[config.mk]
export PLATFORM = asap7
export DESIGN_NAME = spike_event_arbiter
export DESIGN_NICKNAME = d
export VERILOG_FILES = /design/src/rtl/spike_event_arbiter.sv
export SDC_FILE = /design/constraint.sdc
export NUM_CORES = 1
export LEC_CHECK = 0
export ABC_AREA = 1
export BUFFER_PORTS_ARGS = -buffer_cell BUFx3_ASAP7_75t_R
export CAP_MARGIN = 20
export CELL_PAD_IN_SITES_DETAIL_PLACEMENT = 1
export CELL_PAD_IN_SITES_GLOBAL_PLACEMENT = 1
export CORE_MARGIN = 1
export CORE_UTILIZATION = 41
export CORNER = WC
export CTS_BUF_LIST = BUFx16f_ASAP7_75t_R
export DETAILED_ROUTE_END_ITERATION = 12
export PLACE_DENSITY = 0.85
export SLEW_MARGIN = 20
export SYNTH_ARGS = -nofsm -noshare
export SYNTH_HDL_FRONTEND = slang
export SYNTH_SLANG_ARGS = --single-unit
[constraint.sdc]
# times in ps, capacitances in fF
create_clock -name clk -period 1165 [get_ports clk]
set_clock_uncertainty 5 [all_clocks]
set_input_delay 58.25 -clock clk [delete_from_list [all_inputs] [get_ports clk]]
set_output_delay 58.25 -clock clk [all_outputs]
set_load 5 [all_outputs]
[src/rtl/spike_event_arbiter.sv]
// spike_event_arbiter
//   Round-robin merge of NUM_REQ neuron-side valid/ready event sources into a
//   single registered output stage. Each event is tagged with its source index.
//   Pop and push can happen in the same cycle, so sustained throughput is one
//   event per cycle.
//
// Ports
//   clk, rst_n  : clock, asynchronous active-low reset
//   arb_en      : 1 = new grants allowed; 0 = output stage still drains
//   req_valid   : per-requester event present
//   req_data    : per-requester payload, requester i at [i*DATA_W +: DATA_W]
//   req_ready   : one-hot (or zero) grant, combinational
//   out_valid   : output stage holds an event
//   out_data    : held payload
//   out_id      : source index of held payload
//   out_ready   : downstream accept
//   busy        : out_valid or any request pending
module spike_event_arbiter #(
  parameter int NUM_REQ = 4,
  parameter int DATA_W  = 8,
  parameter int ID_W    = 2
) (
  input  logic                      clk,
  input  logic                      rst_n,
  input  logic                      arb_en,
  input  logic [NUM_REQ-1:0]        req_valid,
  input  logic [NUM_REQ*DATA_W-1:0] req_data,
  output logic [NUM_REQ-1:0]        req_ready,
  output logic                      out_valid,
  output logic [DATA_W-1:0]         out_data,
  output logic [ID_W-1:0]           out_id,
  input  logic                      out_ready,
  output logic                      busy
);

  logic              full;
  logic [DATA_W-1:0] data_q;
  logic [ID_W-1:0]   id_q;
  logic [ID_W-1:0]   rr_ptr;

  logic [2*NUM_REQ-1:0] req_dbl;
  logic [NUM_REQ-1:0]   req_rot;
  logic [ID_W-1:0]      offset;
  logic                 hit;
  logic [ID_W:0]        idx_sum;
  logic [ID_W-1:0]      winner;
  logic [ID_W:0]        ptr_inc;
  logic [ID_W-1:0]      rr_next;
  logic [DATA_W-1:0]    win_data;
  logic                 can_accept;
  logic                 push;

  // Rotate the request vector so rr_ptr lands on bit 0; the first set bit of
  // the rotated vector is then the round-robin winner's distance from rr_ptr.
  assign req_dbl = {req_valid, req_valid};
  assign req_rot = NUM_REQ'(req_dbl >> rr_ptr);

  always_comb begin
    offset = '0;
    hit    = 1'b0;
    for (int k = 0; k < NUM_REQ; k++) begin
      if (!hit && req_rot[k]) begin
        hit    = 1'b1;
        offset = ID_W'(k);
      end
    end
  end

  // Modulo-NUM_REQ add; handles NUM_REQ that is not a power of two.
  assign idx_sum = {1'b0, rr_ptr} + {1'b0, offset};
  assign winner  = (idx_sum >= (ID_W+1)'(NUM_REQ)) ?
                   ID_W'(idx_sum - (ID_W+1)'(NUM_REQ)) : idx_sum[ID_W-1:0];

  assign ptr_inc = {1'b0, winner} + (ID_W+1)'(1);
  assign rr_next = (ptr_inc == (ID_W+1)'(NUM_REQ)) ? '0 : ptr_inc[ID_W-1:0];

  // Constant-index mux keeps req_data out of every combinational output path.
  always_comb begin
    win_data = '0;
    for (int k = 0; k < NUM_REQ; k++) begin
      if (winner == ID_W'(k)) win_data = req_data[k*DATA_W +: DATA_W];
    end
  end

  assign can_accept = arb_en & (~full | out_ready);
  // rst_n gates the grant so no requester sees a handshake while in reset.
  assign push       = can_accept & hit & rst_n;

  always_comb begin
    req_ready = '0;
    for (int k = 0; k < NUM_REQ; k++) begin
      if (push && (winner == ID_W'(k))) req_ready[k] = 1'b1;
    end
  end

  always_ff @(posedge clk or negedge rst_n) begin
    if (!rst_n) begin
      full   <= 1'b0;
      data_q <= '0;
      id_q   <= '0;
      rr_ptr <= '0;
    end else begin
      if (push) begin
        full   <= 1'b1;
        data_q <= win_data;
        id_q   <= winner;
        rr_ptr <= rr_next;
      end else if (full && out_ready) begin
        full <= 1'b0;
      end
    end
  end

  assign out_valid = full;
  assign out_data  = data_q;
  assign out_id    = id_q;
  assign busy      = full | (|req_valid);

endmodule

# --- Word-level counts from Yosys, hierarchy flattened ---
# Index checks and enable logic that the tools add are counted.
# Widths: inputs -> output; s select.
op_classes:
  muxes: 19
  bitwise_logic: 6
  n_eq_ne: 4
  shift: 1
  n_reduce_logical: 14
  n_addsub: 3
  n_lt_le_gt_ge: 1
op_table:
  columns: ["cell", "n"]
  rows:
  - ["$mux 8", 4]
  - ["$mux 1", 11]
  - ["$logic_and 1x1->1", 8]
  - ["$mux 2", 4]
  - ["$shr 8x2->4", 1]
  - ["$eq 2x2->1 const B", 2]
  - ["$reduce_or 4->1", 1]
  - ["$add 2x1->3 const B", 1]
  - ["$add 2x2->3", 1]
  - ["$and 1x1->1", 3]
  - ["$eq 3x3->1 const B", 1]
  - ["$ge 3x3->1 const B", 1]
  - ["$logic_not 1->1", 3]
  - ["$eq 2x1->1 const B", 1]
  - ["$logic_not 2->1", 1]
  - ["$or 1x1->1", 2]
  - ["$reduce_bool 2->1", 1]
  - ["$sub 2x1->2 const B", 1]
  - ["$not 1->1", 1]
totals:
  register_bits: 13
  elab_cells: 52

# --- Logic depth before layout (Yosys ltp) ---
# Gate-level depths: netlist of the first run.
logic_depth:
  depth_word: 19
  ltp_mapped: 13

# --- Least setup slack after synthesis of the first run ---
# Ideal clock, no wire load.
synth_timing:
  path_type: "reg2out"
  startpoint: "reg rr_ptr[0]"
  endpoint: "out req_ready[3]"
  stages_incl_launch_ff: 12
  setup_slack_ps: 605.9
  arrival_time_ps: 495.9
  path_buffers: 1
  cell_sequence: "DFFASRHQNx1 BUFx6f NAND2x1 AOI21x1 NOR2x1 NAND2x2 INVx2 AOI21x1 NOR2x2 INVx2 NAND2x2 NOR2x1"
synth_via:
  elab_chain_len: 17
synth_lines:
  columns: ["element", "line", "source"]
  rows:
  - ["start: declaration", "39", "logic [ID_W-1:0] rr_ptr;"]
  - ["start signal: assignment", "107", "rr_ptr <= rr_next;"]
  - ["$shr 8x2->4", "56", "assign req_rot = NUM_REQ'(req_dbl >> rr_ptr);"]
  - ["$mux 1", "62", "if (!hit && req_rot[k]) begin"]
  - ["$logic_not 1->1", "62", null]
  - ["$logic_and 1x1->1", "62", null]
  - ["$mux 1", "62", null]
  - ["$logic_not 1->1", "62", null]
  - ["$logic_and 1x1->1", "62", null]
  - ["$mux 1", "62", null]
  - ["$logic_not 1->1", "62", null]
  - ["$logic_and 1x1->1", "62", null]
  - ["$mux 2", "62", null]
  - ["$add 2x2->3", "70", "assign idx_sum = {1'b0, rr_ptr} + {1'b0, offset};"]
  - ["$ge 3x3->1 / $sub 2x1->2 (equally long branches)", "71, 72", null]
  - ["$mux 2", "71", "assign winner = (idx_sum >= (ID_W+1)'(NUM_REQ)) ?"]
  - ["$eq 2x2->1", "92", "if (push && (winner == ID_W'(k))) req_ready[k] = 1'b1;"]
  - ["$logic_and 1x1->1 (*)", "92", null]
  - ["$mux 1 (*)", "92", null]
  - ["end: declaration", "28", "output logic [NUM_REQ-1:0] req_ready,"]
# Mark *: on every way between the ends. The rest lies on a longest branch, timed or not.

# --- Worst setup path after layout of the first run ---
layout_timing:
  startpoint: "reg rr_ptr[1]"
  endpoint: "out req_ready[2]"
# Same word-level chain as after synthesis.

==> flow_summary.yaml, run 1 <==
die:
  dieArea_sq_um: 81.78
  ios: 56
  die_w_um: 9.043
  die_h_um: 9.043
  num_rows: 25
  core_sq_um: 47.02
  start_util: 0.4326
clocking:
  cts_resized: 0
  clk_pin_slew_ps: 14
  clk_latency_ps: 50
  postCtsSetupBuffers: 0
  clockBufferDepth: 2
  numCtsBuffers: 3
  cts.sinks: 13
  root_buffer: "BUFx16f"
  cts_tree: "built"
  cts_htree_levels: 1
  hold_buffers: 0
worst_setup_path:
  r2r-start: "rr_ptr[1]"
  arrival_ps: 771
  startpoint: "rr_ptr[1]"
  r2r_setup_slack_ps: 417
  end_kind: "output port"
  rr_endpoint: "rr_ptr[1]"
  cp_data_required_time_ps: 1102
  r2r_cells: 12
  crit_path_start_kind: "flop"
  crit_end: "req_ready[2]"
  cp_max_fo: 20
  crit_type: "reg2out"
cells_and_area:
  n_antenna_cell: 0
  layout.nets: 281
  stdcell_count: 290
  area_growth_syn_to_layout_pct: 35.41
  drive_above_1_share: 0.3208
  final_common_cell: "BUFx3"
  layout_common_cells: "55 x BUFx3, 30 x NOR2x1, 26 x INVx1"
  stdcell_area_sq_um: 27.54
logic_synthesis:
  synthesis.area_sq_um: 20.34
  netlist_instances: 174
  ys_seq_elements: 13
  synth_cell_types: 24
  postSynth.asyncResetShare: 1.000
  ys.flop_type: "DFFASRHQNx1"
  yosysWarnings: 1
  syn_avg_cell_area_sq_um: 0.1169
  yosysSeqAreaShare: 0.2423
power_and_ir_drop:
  p_sw_frac: 0.5375
  p_leak_nw: 280.5
  combPwrFrac: 0.726
  peakVddDrop_mv: 1.587
  p_clk_frac: 0.120
  power_switching_mw: 0.08504
  power.density_nw_per_um2: 5745
  seqPwrFrac: 0.154
  internal_power_mw: 0.07289
  p_total_mw: 0.1582
drt:
  routedWlPerCell_um: 1.710
  drt_iter0_drc: 4
  drcViolationCount: 0
  vias: 1709
  highest_layer: "M5"
  wl_um: 496
  wl_m2_um: 181
  ant_nets: 0
  dr.pass1.iters: 2
  vias_per_cell: 5.893
  wl_m4_um: 43
  wl_m3_um: 233
timing:
  hold_viol: 0
  tns_ps: 0
  tightest_slew_ps: 218.1
  post-route-period-util: 0.7165
  slew_viol_final: 0
  grt_setup_unrepaired: "false"
  max_freq_ghz: 1.198
  setup_viol: 0
  slew_headroom: 0.3185
  min_period_ps: 834.7
min_path:
  hp-class: "in2async"
place:
  routabilityCongestion: 0.5051
  dp_cells: 286
  numPortBuffers: 55
  post-dp-hpwl_um: 418.2
  placed_cell_area_sq_um: 26.52
grt:
  grt_max_degree: 21
  track_usage: 0.07992
  grt_pass1_wl_um: 790
  first_global_vias: 1737
  overflow: 0
outcome:
  status: "finished, final reports clean"
job:
  drv_cap: 0
registers in the layout, indices dropped and copies added (netlist names):
signal / cells
out_data: 8
out_id: 2
out_valid: 1
rr_ptr: 2
stage by stage:
stage / worst slack [ps] / util / hold slack (ps)
global route: 295.1 / 0.5857 / 9.150
global placement: 396.7 / 0.5640 / 59.70
detailed placement: 382.7 / 0.5640 / 60.23
CTS: 326.3 / 0.5857 / 6.619
finish: 330.3 / 0.5857 / 6.708
floorplan: 605.9 / - / 25.00
critical path, stage by stage, from the launching register on:
cell,delay (ps)
DFFASRHQNx1,172
INVx2,92
AOI21x1,37
NOR2x1,42
NAND2x2,41
INVx2,25
NAND2x1,19
AND2x2,106
INVx2,60
NOR2x1,39
INVx2,26
NOR2x2,18
BUFx3,37
power by group through the flow:
stage               Clock [mW]  Sequential (mW)  Combinational (mW)
floorplan                    0           0.0210               0.101
global placement             0           0.0245               0.115
detailed placement           0           0.0245               0.116
CTS                     0.0192           0.0244               0.116
global route            0.0195           0.0248               0.120
finish                  0.0191           0.0243               0.115
cell families after synthesis:
group                  count (synthesis)  share of synthesized area
AO/OA/AOI/OAI                         53                     0.3118
XOR/XNOR                               1                   0.007885
buffers and inverters                 37                     0.1039
flip-flops                            13                     0.2423
other                                  1                   0.002151
AND/OR/NAND/NOR                       69                     0.3319
per-layer routing:
layer	vias to the layer above	track usage
M7	-	0
M6	0	0
M5	0	0.03653
M4	36	0.02500
M3	91	0.1649
M2	903	0.1622
M1	679	-
cell type report:
cell class	count	area, sq um
Sequential cell	13	4.928
Multi-Input combinational cell	123	13.25
Clock inverter	1	0.05832
Tap cell	50	1.458
Fill cell	385	19.48
Clock buffer	3	0.9623
Tie cell	13	0.5686
Inverter	32	1.502
Timing Repair Buffer	55	4.811
how the worst min path moves through the flow:
stage               startpoint          end  slack [ps]  depth (start not counted)
global placement         rst_n  out_data[6]          60                          1
detailed placement       rst_n  out_data[6]          60                          1
CTS                      rst_n  out_data[6]           7                          1
floorplan                rst_n  out_data[0]          25                          0
finish                   rst_n  out_data[0]           7                          1
global route             rst_n  out_data[6]           9                          1
cells in the mapped netlist (3+ instances only):
cell type | number | area [sq um]
NOR2x1 | 30 | 2.624
INVx1 | 26 | 1.137
AOI21x1 | 21 | 2.449
OAI21x1 | 20 | 2.333
NAND2x1 | 15 | 1.312
DFFASRHQNx1 | 13 | 4.928
AND3x1 | 8 | 0.6998
AOI22x1 | 8 | 1.166
INVx2 | 5 | 0.2916
AND2x2 | 3 | 0.2624
BUFx6f | 3 | 0.4374
NOR3x1 | 3 | 0.4811
No activity file was read; power rests on OpenSTA's default activity.
==> run 2, diff against run 1 <==
--- a/config.mk
+++ b/config.mk
@@ -5,17 +5,17 @@
 export SDC_FILE = /design/constraint.sdc
 export NUM_CORES = 1
 export LEC_CHECK = 0
-export ABC_AREA = 1
+export ABC_AREA = 0
 export BUFFER_PORTS_ARGS = -buffer_cell BUFx3_ASAP7_75t_R
 export CAP_MARGIN = 20
 export CELL_PAD_IN_SITES_DETAIL_PLACEMENT = 1
 export CELL_PAD_IN_SITES_GLOBAL_PLACEMENT = 1
 export CORE_MARGIN = 1
-export CORE_UTILIZATION = 41
+export CORE_UTILIZATION = 37
 export CORNER = WC
 export CTS_BUF_LIST = BUFx16f_ASAP7_75t_R
 export DETAILED_ROUTE_END_ITERATION = 12
-export PLACE_DENSITY = 0.85
+export PLACE_DENSITY = 0.8
 export SLEW_MARGIN = 20
 export SYNTH_ARGS = -nofsm -noshare
 export SYNTH_HDL_FRONTEND = slang
==> constraint.sdc (replaced) <==
# times in ps, capacitances in fF
create_clock -name clk -period 770 [get_ports clk]
set_clock_uncertainty 5 [all_clocks]
set_input_delay 38.5 -clock clk [delete_from_list [all_inputs] [get_ports clk]]
set_output_delay 38.5 -clock clk [all_outputs]
set_load 5 [all_outputs]
==> run 2 against run 1 <==
Worst hold slack worse by 6.5 ps. Worst setup slack worse by 120 ps. Die area is 5.2% lower. Power is 34% lower. Synthesized cell count is 22% lower. Largest cell class unchanged. Clock-buffer cell count stayed put. Highest routed layer unchanged. Sequential share of layout area is 2.7 points higher. Register-to-register slack worse by 110 ps. First-iteration DRC count grew to 14 times the previous value.
==> flow_summary.yaml, run 2 <==
timing:
  hold_viol: 0
  tightest_slew_ps: 200.5
  min_period_ps: 562.8
  slew_headroom: 0.3735
  grt_setup_unrepaired: "false"
  setup_viol: 0
  max_freq_ghz: 1.777
  slew_viol_final: 0
  tns_ps: 0
  post-route-period-util: 0.7309
  holdWs_ps: 0.1928
  setup_ws_ps: 207.2
cells_and_area:
  largest_reg_flops: 8
  layout.nets: 241
  n_antenna_cell: 0
  final_common_cell: "BUFx3"
  area_growth_syn_to_layout_pct: 39.75
  drive_above_1_share: 0.4400
  stdcell_area_sq_um: 23.94
  layout_common_cells: "55 x BUFx3, 23 x AO21x1, 16 x INVx1"
worst_setup_path:
  end_kind: "output port"
  r2r_cells: 6
  r2r-start: "rr_ptr[0]"
  r2r_setup_slack_ps: 303
  critical-path-top-delay-family: "simple AND/OR/NAND/NOR gates"
  cp_max_fo: 16
  crit_end: "req_ready[3]"
  cp_slowest_cell: "INVx1"
  arrival_ps: 519
  crit_type: "reg2out"
  cp_cell_sequence: "OA211x2, NAND2x1, INVx1, AND2x2, BUFx3"
  crit_path_start_kind: "flop"
  critPathBufInv: 2
  rr_endpoint: "out_data[7]"
  startpoint: "out_valid"
  cp_data_required_time_ps: 727
  critPathMaxStageDelay_ps: 104
  path_depth: 5
logic_synthesis:
  yosys-top-cells-count: "23 x AO21x1, 15 x INVx1, 13 x DFFASRHQNx1, 12 x AO22x1"
  yosysMostFrequentCell: "AO21x1"
  postSynth.asyncResetShare: 1.000
  yosysWarnings: 1
  yosysSeqAreaShare: 0.2877
  synth_cell_types: 27
  synth_area_leader_cell: "DFFASRHQNx1"
  netlist.area_leader.share: 0.2877
  netlist_instances: 136
  ys_top_cells_by_area: "DFFASRHQNx1 29%, AO21x1 12%, AO22x1 9.2%, AO32x1 6.1%, OA22x2 6.0%"
  ys_seq_elements: 13
  syn_avg_cell_area_sq_um: 0.1260
  ys.flop_type: "DFFASRHQNx1"
  synthesis.area_sq_um: 17.13
clocking:
  clockBufferDepth: 2
  cts.sinks: 13
  clk_latency_ps: 49
  root_buffer: "BUFx16f"
  clk_pin_slew_ps: 12
  cts_tree: "built"
  numCtsBuffers: 3
  cts_htree_levels: 1
grt:
  first_global_vias: 1655
  grt_use_m2: 0.1673
  global_route.peak_usage_layer: "M2"
  grt_max_degree: 17
  m4_usage: 0.02466
  overflow: 0
  grt_pass1_wl_um: 792
  track_usage: 0.08130
  m3_usage: 0.1648
die:
  die_h_um: 8.804
  dieArea_sq_um: 77.51
  start_util: 0.3917
  num_rows: 24
  ios: 56
  die_w_um: 8.804
  core_sq_um: 43.74
power_and_ir_drop:
  combPwrFrac: 0.484
  seqPwrFrac: 0.248
  power_switching_mw: 0.03713
  peakVddDrop_mv: 1.091
  p_leak_nw: 259.2
  power.density_nw_per_um2: 4356
  p_total_mw: 0.1043
  internal_power_mw: 0.06690
  p_clk_frac: 0.268
  p_sw_frac: 0.3560
drt:
  dr.pass1.iters: 3
  vias_per_cell: 6.738
  routedWlPerCell_um: 2.000
  drcViolationCount: 0
  wl_um: 496
  ant_nets: 0
  drt_iter0_drc: 54
  vias: 1671
min_path:
  hp-class: "in2reg"
place:
  numPortBuffers: 55
  routabilityCongestion: 0.5645
  place_ws_ps: 261.0
  post-dp-hpwl_um: 395.7
  placed_cell_area_sq_um: 22.86
outcome:
  status: "finished, final reports clean"
job:
  drv_cap: 0
run 2: changes by cell type in the layout (fill, tap and decap cells not counted), moves of 7 or more:
| cell | change |
|---|---|
| AOI22x1 | -7 |
| AO21x1 | +21 |
| AO32x1 | +9 |
| OA21x2 | +8 |
| AOI21x1 | -17 |
| INVx1 | -10 |
| NAND2x1 | -12 |
| NOR2x1 | -27 |
| OA22x2 | +7 |
| AO22x1 | +12 |
| OAI21x1 | -19 |
run 2: area by class of cell:
cell class | instances | area [sq um]
fill | 347 | 19.80
multi-input combinational | 96 | 10.31
sequential | 13 | 4.928
timing repair buffer | 56 | 4.884
tap | 48 | 1.400
clock buffer | 3 | 0.9623
inverter | 18 | 0.8456
tie | 13 | 0.5686
clock inverter | 1 | 0.04374
run 2: timing repair:
action	4_1_cts	5_1_grt
gates resized for setup	0	0
setup buffers	0	0
endpoints found under the hold margin	13	0
hold buffers	1	0
run 2: kinds of logic after synthesis:
group	after synthesis	share of synthesized area
flip-flops	13	0.2877
AO/OA/AOI/OAI	71	0.4706
other	1	0.002553
buffers and inverters	26	0.1081
AND/OR/NAND/NOR	25	0.1311
run 2: worst min-delay path by stage:
stage                    from     endpoint  slack [ps]  depth (start not counted)
floorplan               rst_n  out_data[0]           5                          0
global placement        rst_n    out_valid          38                          1
detailed placement      rst_n    out_valid          39                          1
CTS                 out_ready    out_valid         0.8                          2
global route        out_ready    out_valid         0.9                          2
finish              out_ready    out_valid         0.2                          2
run 2: per-layer routing:
metal / vias up / part of all wire / routed length (um)
M5: 0 / 0.075 / 37
M3: 108 / 0.49 / 243
M2: 905 / 0.35 / 174
M4: 35 / 0.083 / 41
M7: - / 0 / 0
M6: 0 / 0 / 0
M1: 623 / - / -
run 2: through the flow:
stage          utilization  cells
2_1_floorplan            -    148
3_3_place_gp        0.5227    243
6_report            0.5473    248
5_1_grt             0.5473    248
4_1_cts             0.5473    248
3_5_place_dp        0.5227    243
run 2: power by group through the flow:
stage / clock (mW) / sequential, mW / combinational (mW)
after floorplan: 0 / 0.0237 / 0.0402
after global placement: 0 / 0.0259 / 0.0499
after detailed placement: 0 / 0.0260 / 0.0504
after CTS: 0.0281 / 0.0258 / 0.0508
after global routing: 0.0287 / 0.0262 / 0.0528
final: 0.0279 / 0.0258 / 0.0505
==> run 3, diff against run 2 <==
==> constraint.sdc (replaced) <==
# times in ps, capacitances in fF
create_clock -name clk -period 560 [get_ports clk]
set_clock_uncertainty 5 [all_clocks]
set_input_delay 28 -clock clk [delete_from_list [all_inputs] [get_ports clk]]
set_output_delay 28 -clock clk [all_outputs]
set_load 5 [all_outputs]
==> run 3 against run 2 <==
Critical path depth unchanged. Critical path type unchanged. Sequential share of layout area decreased by 0.25 points. Cell area increased by 1.2%. Largest power group unchanged. Clock-buffer cell count unchanged. Power increased by 38%.
==> flow_summary.yaml, run 3 (synthesis results as in run 2) <==
grt:
  overflow: 0
  grt_max_degree: 13
  track_usage: 0.08017
  first_global_vias: 1631
  grt_pass1_wl_um: 787
worst_setup_path:
  crit_path_start_kind: "flop"
  cp_max_fo: 12
  crit_type: "reg2out"
  cp_data_required_time_ps: 527
  end_kind: "output port"
  r2r_setup_slack_ps: 94
  r2r_cells: 6
  arrival_ps: 456
cells_and_area:
  area_growth_syn_to_layout_pct: 41.45
  drive_above_1_share: 0.4510
  final_common_cell: "BUFx3"
  regArea_sq_um: 4.928
  multiInputGateArea_sq_um: 10.31
  layout.nets: 245
  largest_reg_flops: 8
  fillCellCount: 346
  final_util: 0.5540
  layout_common_cells: "55 x BUFx3, 23 x AO21x1, 16 x INVx1"
  n_antenna_cell: 0
outcome:
  status: "finished, final reports clean"
die:
  core_sq_um: 43.74
  dieArea_sq_um: 77.51
  die_w_um: 8.804
  die_h_um: 8.804
  start_util: 0.3917
  num_rows: 24
  ios: 56
place:
  place_ws_ps: 99.82
  post-dp-hpwl_um: 394.8
  numPortBuffers: 55
  routabilityCongestion: 0.5233
clocking:
  numCtsBuffers: 3
  clockBufferDepth: 2
  cts.sinks: 13
  clk_latency_ps: 49
  cts_tree: "built"
  cts_htree_levels: 1
  clk_pin_slew_ps: 13
  postCtsSetupBuffers: 0
  root_buffer: "BUFx16f"
drt:
  highest_layer: "M5"
  ant_nets: 0
  routedWlPerCell_um: 1.976
  drcViolationCount: 0
  drt_iter0_drc: 23
  vias: 1658
  wl_um: 498
  wl_m2_um: 174
  wl_m3_um: 257
  dr.pass1.iters: 4
  vias_per_cell: 6.579
  wl_m4_um: 27
timing:
  post-route-period-util: 0.8727
  min_period_ps: 488.7
  slew_headroom: 0.5389
  tns_ps: 0
  setup_ws_ps: 71.29
  grt_setup_unrepaired: "false"
  max_freq_ghz: 2.046
  holdWs_ps: 10.89
  tightest_slew_ps: 147.5
  setup_viol: 0
  slew_viol_final: 0
  hold_viol: 0
power_and_ir_drop:
  p_leak_nw: 263.1
  peakVddDrop_mv: 1.562
  p_total_mw: 0.1435
  power.density_nw_per_um2: 5923
job:
  drv_cap: 0
min_path:
  whs_path_depth: 3
  hp-class: "in2reg"
run 3: what timing repair did:
item                      4_1_cts  5_1_grt
hold endpoints to repair       14        0
hold buffers                    4        0
gates resized for setup         0        0
run 3: worst max-delay path: stages, from the launching register on:
cell	delay (ps)
DFFASRHQNx1	144
OR3x1	66
AOI211x1	69
OR2x2	59
AND2x2	31
BUFx3	35
run 3: where the power goes:
part / switching [mW] / internal (mW) / leakage, nW
clock: 0.00960 / 0.0291 / 21.6
sequential: 0.00547 / 0.0299 / 33.9
combinational: 0.0360 / 0.0331 / 208
total: 0.0511 / 0.0922 / 263
run 3: final cells by class:
type / count / area share
inverter: 18 / 0.03490
timing repair buffer: 60 / 0.2136
clock inverter: 1 / 0.001805
multi-input combinational: 96 / 0.4254
sequential: 13 / 0.2034
clock buffer: 3 / 0.03971
tie: 13 / 0.02347
tap: 48 / 0.05776
run 3: worst paths after layout:
path / start / to
max in group asynchronous: rst_n / rr_ptr[0]
worst min register to register: out_data[5] / out_data[5]
min in group asynchronous: rst_n / out_id[1]
worst max register to register: rr_ptr[0] / out_data[3]
worst max-delay path: rr_ptr[0] / req_ready[3]
worst min-delay path: out_ready / out_valid
run 3: metal layers:
layer / up-vias / track usage
M7: - / 0
M6: 0 / 0
M5: 0 / 0.03816
M4: 35 / 0.01609
M3: 97 / 0.1717
M2: 895 / 0.1611
M1: 631 / -
run 3: through the flow:
step	area [sq um]	std cells
finish	24.23	252
global route	24.23	252
CTS	24.23	252
detailed placement	22.93	244
global placement	22.93	244
floorplan	17.66	148
